### src/rtl/pipe_mul.sv
// Fully pipelined XLEN-bit multiplier (MUL/MULH/MULHSU/MULHU) with tag tracking and early wakeup.
// Define MUL_PERF_CNT_EN to add the issue/kill performance counters.
module pipe_mul #(
    parameter int unsigned XLEN    = 32,
    parameter int unsigned LATENCY = 4,
    parameter int unsigned TAG_W   = 5
) (
    input  logic             clk_i,
    input  logic             rst_ni,
    input  logic             stall_i,
    input  logic             kill_i,
    input  logic             req_i,
    input  logic [1:0]       op_sel_i,
    input  logic [XLEN-1:0]  a_i,
    input  logic [XLEN-1:0]  b_i,
    input  logic [TAG_W-1:0] tag_i,
    output logic             ready_o,
    output logic             result_valid_o,
    output logic [XLEN-1:0]  result_o,
    output logic [TAG_W-1:0] result_tag_o,
    output logic             early_wake_up_o,
    output logic [TAG_W-1:0] early_tag_o,
    output logic             busy_o
`ifdef MUL_PERF_CNT_EN
    ,
    output logic [31:0]      perf_issue_cnt_o,
    output logic [31:0]      perf_kill_cnt_o
`endif
);

    typedef enum logic [1:0] {
        OP_MUL    = 2'b00,
        OP_MULH   = 2'b01,
        OP_MULHSU = 2'b10,
        OP_MULHU  = 2'b11
    } op_e;

    localparam int unsigned PW = 2 * XLEN;

    logic               accept;
    op_e                op_in;
    logic               sgn_a;
    logic               sgn_b;
    logic [LATENCY-1:0] vld;
    op_e                op    [LATENCY-1];
    logic               neg_a [LATENCY-1];
    logic               neg_b [LATENCY-1];
    logic [TAG_W-1:0]   tag   [LATENCY];
    logic [XLEN-1:0]    mag_a;
    logic [XLEN-1:0]    mag_b;
    logic [PW-1:0]      last_prod;
    logic [PW-1:0]      signed_prod;
    logic [XLEN-1:0]    result_next;

    always_comb begin
        op_in  = op_e'(op_sel_i);
        accept = req_i & ~stall_i & ~kill_i;
        sgn_a  = a_i[XLEN-1] & ((op_in == OP_MULH) | (op_in == OP_MULHSU));
        sgn_b  = b_i[XLEN-1] & (op_in == OP_MULH);
    end

    always_ff @(posedge clk_i or negedge rst_ni) begin
        if (!rst_ni) begin
            vld <= '0;
        end else if (kill_i) begin
            vld <= '0;
        end else if (!stall_i) begin
            vld <= {vld[LATENCY-2:0], accept};
        end
    end

    // Data registers only load behind a valid op, so idle stages and the outputs stay quiet.
    always_ff @(posedge clk_i or negedge rst_ni) begin
        if (!rst_ni) begin
            mag_a    <= '0;
            mag_b    <= '0;
            result_o <= '0;
            for (int unsigned i = 0; i < LATENCY - 1; i++) begin
                op[i]    <= OP_MUL;
                neg_a[i] <= 1'b0;
                neg_b[i] <= 1'b0;
            end
            for (int unsigned i = 0; i < LATENCY; i++) begin
                tag[i] <= '0;
            end
        end else if (!stall_i) begin
            if (accept) begin
                mag_a    <= sgn_a ? -a_i : a_i;
                mag_b    <= sgn_b ? -b_i : b_i;
                op[0]    <= op_in;
                neg_a[0] <= sgn_a;
                neg_b[0] <= sgn_b;
                tag[0]   <= tag_i;
            end
            for (int unsigned i = 1; i < LATENCY - 1; i++) begin
                if (vld[i-1]) begin
                    op[i]    <= op[i-1];
                    neg_a[i] <= neg_a[i-1];
                    neg_b[i] <= neg_b[i-1];
                end
            end
            for (int unsigned i = 1; i < LATENCY; i++) begin
                if (vld[i-1]) begin
                    tag[i] <= tag[i-1];
                end
            end
            if (vld[LATENCY-2]) begin
                result_o <= result_next;
            end
        end
    end

    // The magnitude product is registered through stages 1..LATENCY-2 so the multiplier can be retimed into DSPs.
    generate
        if (LATENCY == 2) begin : g_direct
            always_comb last_prod = PW'(mag_a) * PW'(mag_b);
        end else begin : g_retime
            logic [PW-1:0] prod_pipe [LATENCY-2];

            always_ff @(posedge clk_i) begin
                if (!stall_i) begin
                    if (vld[0]) begin
                        prod_pipe[0] <= PW'(mag_a) * PW'(mag_b);
                    end
                    for (int unsigned k = 1; k < LATENCY - 2; k++) begin
                        if (vld[k]) begin
                            prod_pipe[k] <= prod_pipe[k-1];
                        end
                    end
                end
            end

            always_comb last_prod = prod_pipe[LATENCY-3];
        end
    endgenerate

    always_comb begin
        signed_prod = (neg_a[LATENCY-2] ^ neg_b[LATENCY-2]) ? -last_prod : last_prod;
        result_next = (op[LATENCY-2] == OP_MUL) ? signed_prod[XLEN-1:0] : signed_prod[PW-1:XLEN];
    end

    always_comb begin
        ready_o         = ~stall_i;
        result_valid_o  = vld[LATENCY-1];
        result_tag_o    = tag[LATENCY-1];
        early_wake_up_o = vld[LATENCY-2] & ~kill_i;
        early_tag_o     = tag[LATENCY-2];
        busy_o          = |vld;
    end

`ifdef MUL_PERF_CNT_EN
    always_ff @(posedge clk_i or negedge rst_ni) begin
        if (!rst_ni) begin
            perf_issue_cnt_o <= '0;
            perf_kill_cnt_o  <= '0;
        end else begin
            if (accept) begin
                perf_issue_cnt_o <= perf_issue_cnt_o + 32'd1;
            end
            if (kill_i) begin
                perf_kill_cnt_o <= perf_kill_cnt_o + 32'($countones(vld));
            end
        end
    end
`endif

endmodule
### config.mk
export PLATFORM = ihp-sg13g2
export DESIGN_NAME = pipe_mul
export DESIGN_NICKNAME = d
export VERILOG_FILES = /design/src/rtl/pipe_mul.sv
export SDC_FILE = /design/constraint.sdc
export NUM_CORES = 2
export LEC_CHECK = 0
export ABC_CLOCK_PERIOD_IN_PS = 6900
export BUFFER_PORTS_ARGS = -buffer_cell sg13g2_buf_1
export CELL_PAD_IN_SITES_DETAIL_PLACEMENT = 1
export CELL_PAD_IN_SITES_GLOBAL_PLACEMENT = 2
export CORE_MARGIN = 20
export CORE_UTILIZATION = 41
export CTS_BUF_LIST = sg13g2_buf_4
export DETAILED_ROUTE_END_ITERATION = 16
export PLACE_DENSITY = 0.86
export SYNTH_ARGS = -nofsm -noshare
export SYNTH_HDL_FRONTEND = slang
export SYNTH_SLANG_ARGS = --single-unit
export TNS_END_PERCENT = 50
### constraint.sdc
create_clock -name clk_i -period 6.9 [get_ports clk_i]
set_input_delay 0.69 -clock clk_i [delete_from_list [all_inputs] [get_ports clk_i]]
set_output_delay 0.69 -clock clk_i [all_outputs]
set_load 0.005 [all_outputs]
# After elaboration in Yosys (flattened, before gate mapping)
# Memory sizes are Yosys's and may differ from the RTL's.
# Index checks and enable logic that the tools add are counted.
# word_totals
mem_count	1
in_bits	76
output_inout_bits	46
elab_cells	52
mem_bits_rw	128
regBits	132
# mem_list
name	words	word_bits	rd	rd_clocked_by_memory_dff	wr	line	source
g_retime.prod_pipe	2	64	2	0	2	118	logic [PW-1:0] prod_pipe [LATENCY-2];
# op_classes
n_addsub	3
bitwise_logic	9
n_reduce_logical	6
n_eq_ne	3
n_mul	1
muxes	12
# ops
op	count
$mux W32	3
$mul A32 B32 Y64	1
$mux W64	1
$neg A32 Y32	2
$neg A64 Y64	1
$mux W4	2
$reduce_and A2 Y1	4
$mux W1	6
$and A1 B1 Y1	5
$reduce_or A4 Y1	1
$eq A2 B1 Y1 const B	1
$eq A2 B2 Y1 const B	1
$logic_not A2 Y1	1
$ne A2 B1 Y1 const B	1
$not A1 Y1	2
$or A1 B1 Y1	1
$xor A1 B1 Y1	1

# Logic depth before layout (Yosys ltp)
# depth
ltp_word	5
mapped_depth	48
depth_no_buf	31

# Worst setup path before layout
# No wires, ideal clock.
# synth_timing
path_kind	flip-flop to flip-flop
startpoint	register mag_b[3]
endpoint	memory g_retime.prod_pipe[0][58] in the netlist's numbering
path_stages_with_launch	44
setup_ps	126
required_time_ps	6774
path_buffers	12
arrival_ps	4732
slack_ps	2042
period_less_slack_ps	4858
path_cell_list	dfrbpq_1 -> buf_16 -> buf_16 -> buf_8 -> nand4_1 -> a21oi_1 -> xor2_1 -> xnor2_1 -> xnor2_1 -> xnor2_1 -> xor2_1 -> xor2_1 -> or3_1 -> buf_2 -> and4_1 -> nor4_1 -> xnor2_1 -> buf_1 -> (+8 left out) -> buf_4 -> and3_1 -> a221oi_1 -> buf_4 -> o21ai_1 -> buf_4 -> a22oi_1 -> buf_4 -> a21oi_2 -> a221oi_1 -> buf_4 -> o21ai_1 -> nand2b_2 -> buf_8 -> a21o_1 -> a21oi_2 -> xnor2_1 -> o21ai_1
# synth_lines
element	line	source
start: declaration	50	logic [XLEN-1:0] mag_b;
start signal: assignment	89	mag_b <= sgn_b ? -b_i : b_i;
end: declaration	118	

==> summary.md <==
| Metric | Value |
|---|---|
| Status | complete, no violations |
| Top cell by count, worst path | xnor2_1 |
| Reg area | 12700 um^2 |
| CP required | roughly 7300 ps |
| Clock sinks | 260 |
| Vias post-DR | 62500 |
| Final Cycle Share | 92.9% |
| Diode count | 0 |
| Clk_skew | 79.4 ps |
| Worst EP arrival | 6760 ps |
| Syn Area/Cell | 11.5 um^2 |
| Multi-input gate area | approximately 85000 um^2 |
| Clock slew at reported path FFs | 50 ps |
| CTS Buffer Depth | 3 |
| Final nets | 9715 |
| Slew HR | 60.3% |
| Drt pass-1 iters | 5 |
| Die area | 318000 um^2 |
| Hold_sp | g_retime.prod_pipe[0][36] |
| Crit path kind | reg2reg |
| Initial Utilization | between 40% and 50% |
| CP startpoint | mag_a[11] |
| Root Buffer | buf_4 |
| Tap Cells | 0 |
| Pre-CTS WS | 350 ps |
| H-tree levels | 3 |
| Final Slew Violations | 0 |
| Layout cell share with drive strength beyond 1 | 1.84% |
| Top FF cell, synth | dfrbpq_1 |
| RR Startpoint | mag_a[11] |
| IO buf count | 121 |
| Worst-Skew Late Latency | between 500 and 600 ps |
| GP Congestion | 0.496 |
| Antenna-violating nets left | 0 |
| Worst path max stage delay | roughly 440 ps |
| TritonCTS clock tree | built |
| Seq/Total Area, Yosys | between 10% and 20% |
| Distinct cell type count after synthesis | 40 |
| Remaining DRCs | 0 |
| Area grow syn2layout | -4.46% |
| Pins over their fanout limit | 0 |
| Die Y | ~560 um |
| Fmax | around 0.16 GHz |
| Grt ovf | 0 |
| Hold_buf cts | 0 |
| Nature of the critical path startpoint | flop |
| RSZ-0062 raised after global routing | false |
| FILL cells | 21300 |
| Max-cap violations | 0 |
| Cts bufs inserted | 60 |
| Final Setup Violations | 0 |
| Yosys reg bits | 260 |
| Mapped cell area | 113000 um^2 |
| Vias per cell | between 6 and 7 |
| Detail Placement HPWL | 249 mm |
| Crit Path Max Fanout | 8 |
| Total GRT Usage | 11.2% |
| Setup TNS Final | 0 ps |
| Post-synthesis compound-gate area fraction | a little under a fifth |
| Width of the die | ~560 um |
| Final WL | 286 mm |
| Commonest cells after routing, fill and taps aside | nand2_1 (1684), xnor2_1 (1505), o21ai_1 (952), buf_1 (800), nor2_1 (616) |
| Row count | 137 |
| Core Area | 271000 um^2 |
| Io pins | between 100 and 150 |
| Kind of cell adding the most delay to the critical path | XOR/XNOR gates |
| Largest net degree at the start of global routing | 9 |
| Combinational family with the most area after synthesis | simple AND/OR/NAND/NOR gates |
| Routed len/inst | about 30 um |
| Post-route setup slack | 488 ps |
| Initial antenna violation count | 4 |
| Commonest non-fill, non-tap cell in the layout | nand2_1 |
| First-pass GRT wire length | about 430 mm |
| Critical-path top delay cell | dfrbpq_1 |
| Simple-Gate Fraction of Synth Area | 29.4% |
| Util after Layout | 39.7% |
| CP endpoint kind | flop |
| Count of final hold-check violations | 0 |
| WP buf/inv | 1 |
| Vias in the first global route | 62300 |
| Worst slew pin tran | 995 ps |
| Yosys warns | 1 |
| Xor/xnor share of the synthesized area | 25.9% |
| Gate count after technology mapping | 9806 |
| Tmin final | about 6400 ps |
| Mux share of post-synthesis cell area | between 2 and 2.5% |
| Hold Path Class | reg2reg |
| Starting DRT DRC Count | roughly 3400 |
==> logic make-up (layout without fill, tap and decap cells) <==
logic type             after synthesis  after routing
other                                1            128
AND/OR/NAND/NOR                   3935           3935
buffers and inverters             1382           1126
AO/OA/AOI/OAI                     2074           2074
XOR/XNOR                          2007           2007
flip-flops                         260            260
multiplexers                       147            147
==> per-layer routing <==
layer	global-route usage (%)	wire, um
Metal2	27.1	149000
Metal3	18.2	127000
Metal4	0.311	10300
Metal5	0	142
==> path summary, 6_finish.rpt <==
check	endpoint	slack, ps	cells after the start
worst max-delay path	g_retime.prod_pipe[0][63]	490	31
worst min-delay path	g_retime.prod_pipe[0][36]	290	2
worst max register to register	g_retime.prod_pipe[0][63]	490	31
worst min register to register	g_retime.prod_pipe[0][36]	290	2
max in group asynchronous	vld[2]	4730	6
min in group asynchronous	mag_b[5]	850	1
==> worst register-to-register path, delay by kind of cell, from the launching register on <==
kind,cells,stage delay [ps]
DFF,1,440
AOI/OAI and AO/OA,12,2120
buffers and inverters,1,290
xor gates and xnor gates,10,2230
and+or+nand+nor,8,1180
==> metrics by stage <==
step / cell area, um^2 / hold slack (ps) / std cells
after detailed placement: 106000 / 279 / 9561
final: 108000 / 289 / 9677
after global placement: 106000 / 272 / 9561
after floorplan: 114000 / 262 / 9933
after CTS: 107000 / 271 / 9661
after global routing: 108000 / 243 / 9677
==> synthesized netlist by cell type (all sizes together), types with 70 or more instances <==
| library cell | instances | area, um^2 |
|---|---|---|
| a21o | 223 | 2830 |
| a21oi | 569 | 5200 |
| a221oi | 70 | 1020 |
| a22oi | 260 | 2820 |
| and2 | 245 | 2220 |
| buf | 1207 | 13500 |
| dfrbpq | 260 | 12700 |
| inv | 175 | 956 |
| mux2 | 146 | 2650 |
| nand2 | 1691 | 12300 |
| nand2b | 185 | 1690 |
| nand3 | 188 | 1710 |
| nand4 | 260 | 2830 |
| nor2 | 619 | 4500 |
| nor2b | 111 | 1010 |
| nor3 | 168 | 1590 |
| o21ai | 952 | 8640 |
| or2 | 210 | 1910 |
| xnor2 | 1505 | 21800 |
| xor2 | 502 | 7290 |
==> repair_timing <==
item | CTS | global route
setup buffers | 0 | 16
resized for setup | 0 | 9
setup endpoints to repair | 0 | 9
==> flip-flops by register name, indices dropped and copies added, names as in the netlist <==
register	cells
result_o	32
neg_a	3
tag	10
mag_b	32
mag_a	32
vld	4
early_tag_o	5
result_tag_o	5
g_retime.prod_pipe	128
neg_b	3
op	6
==> final cells by class <==
type | count | area share [%]
Tie cell | 128 | 0.863
Clock buffer | 65 | 0.876
Inverter | 175 | 0.888
Sequential cell | 260 | 11.8
Timing Repair Buffer | 851 | 5.92
Clock inverter | 35 | 0.234
Multi-Input combinational cell | 8163 | 79.4
Power is not shown: default switching activity piles up to over one toggle a cycle in this logic, so the estimate is an artifact.
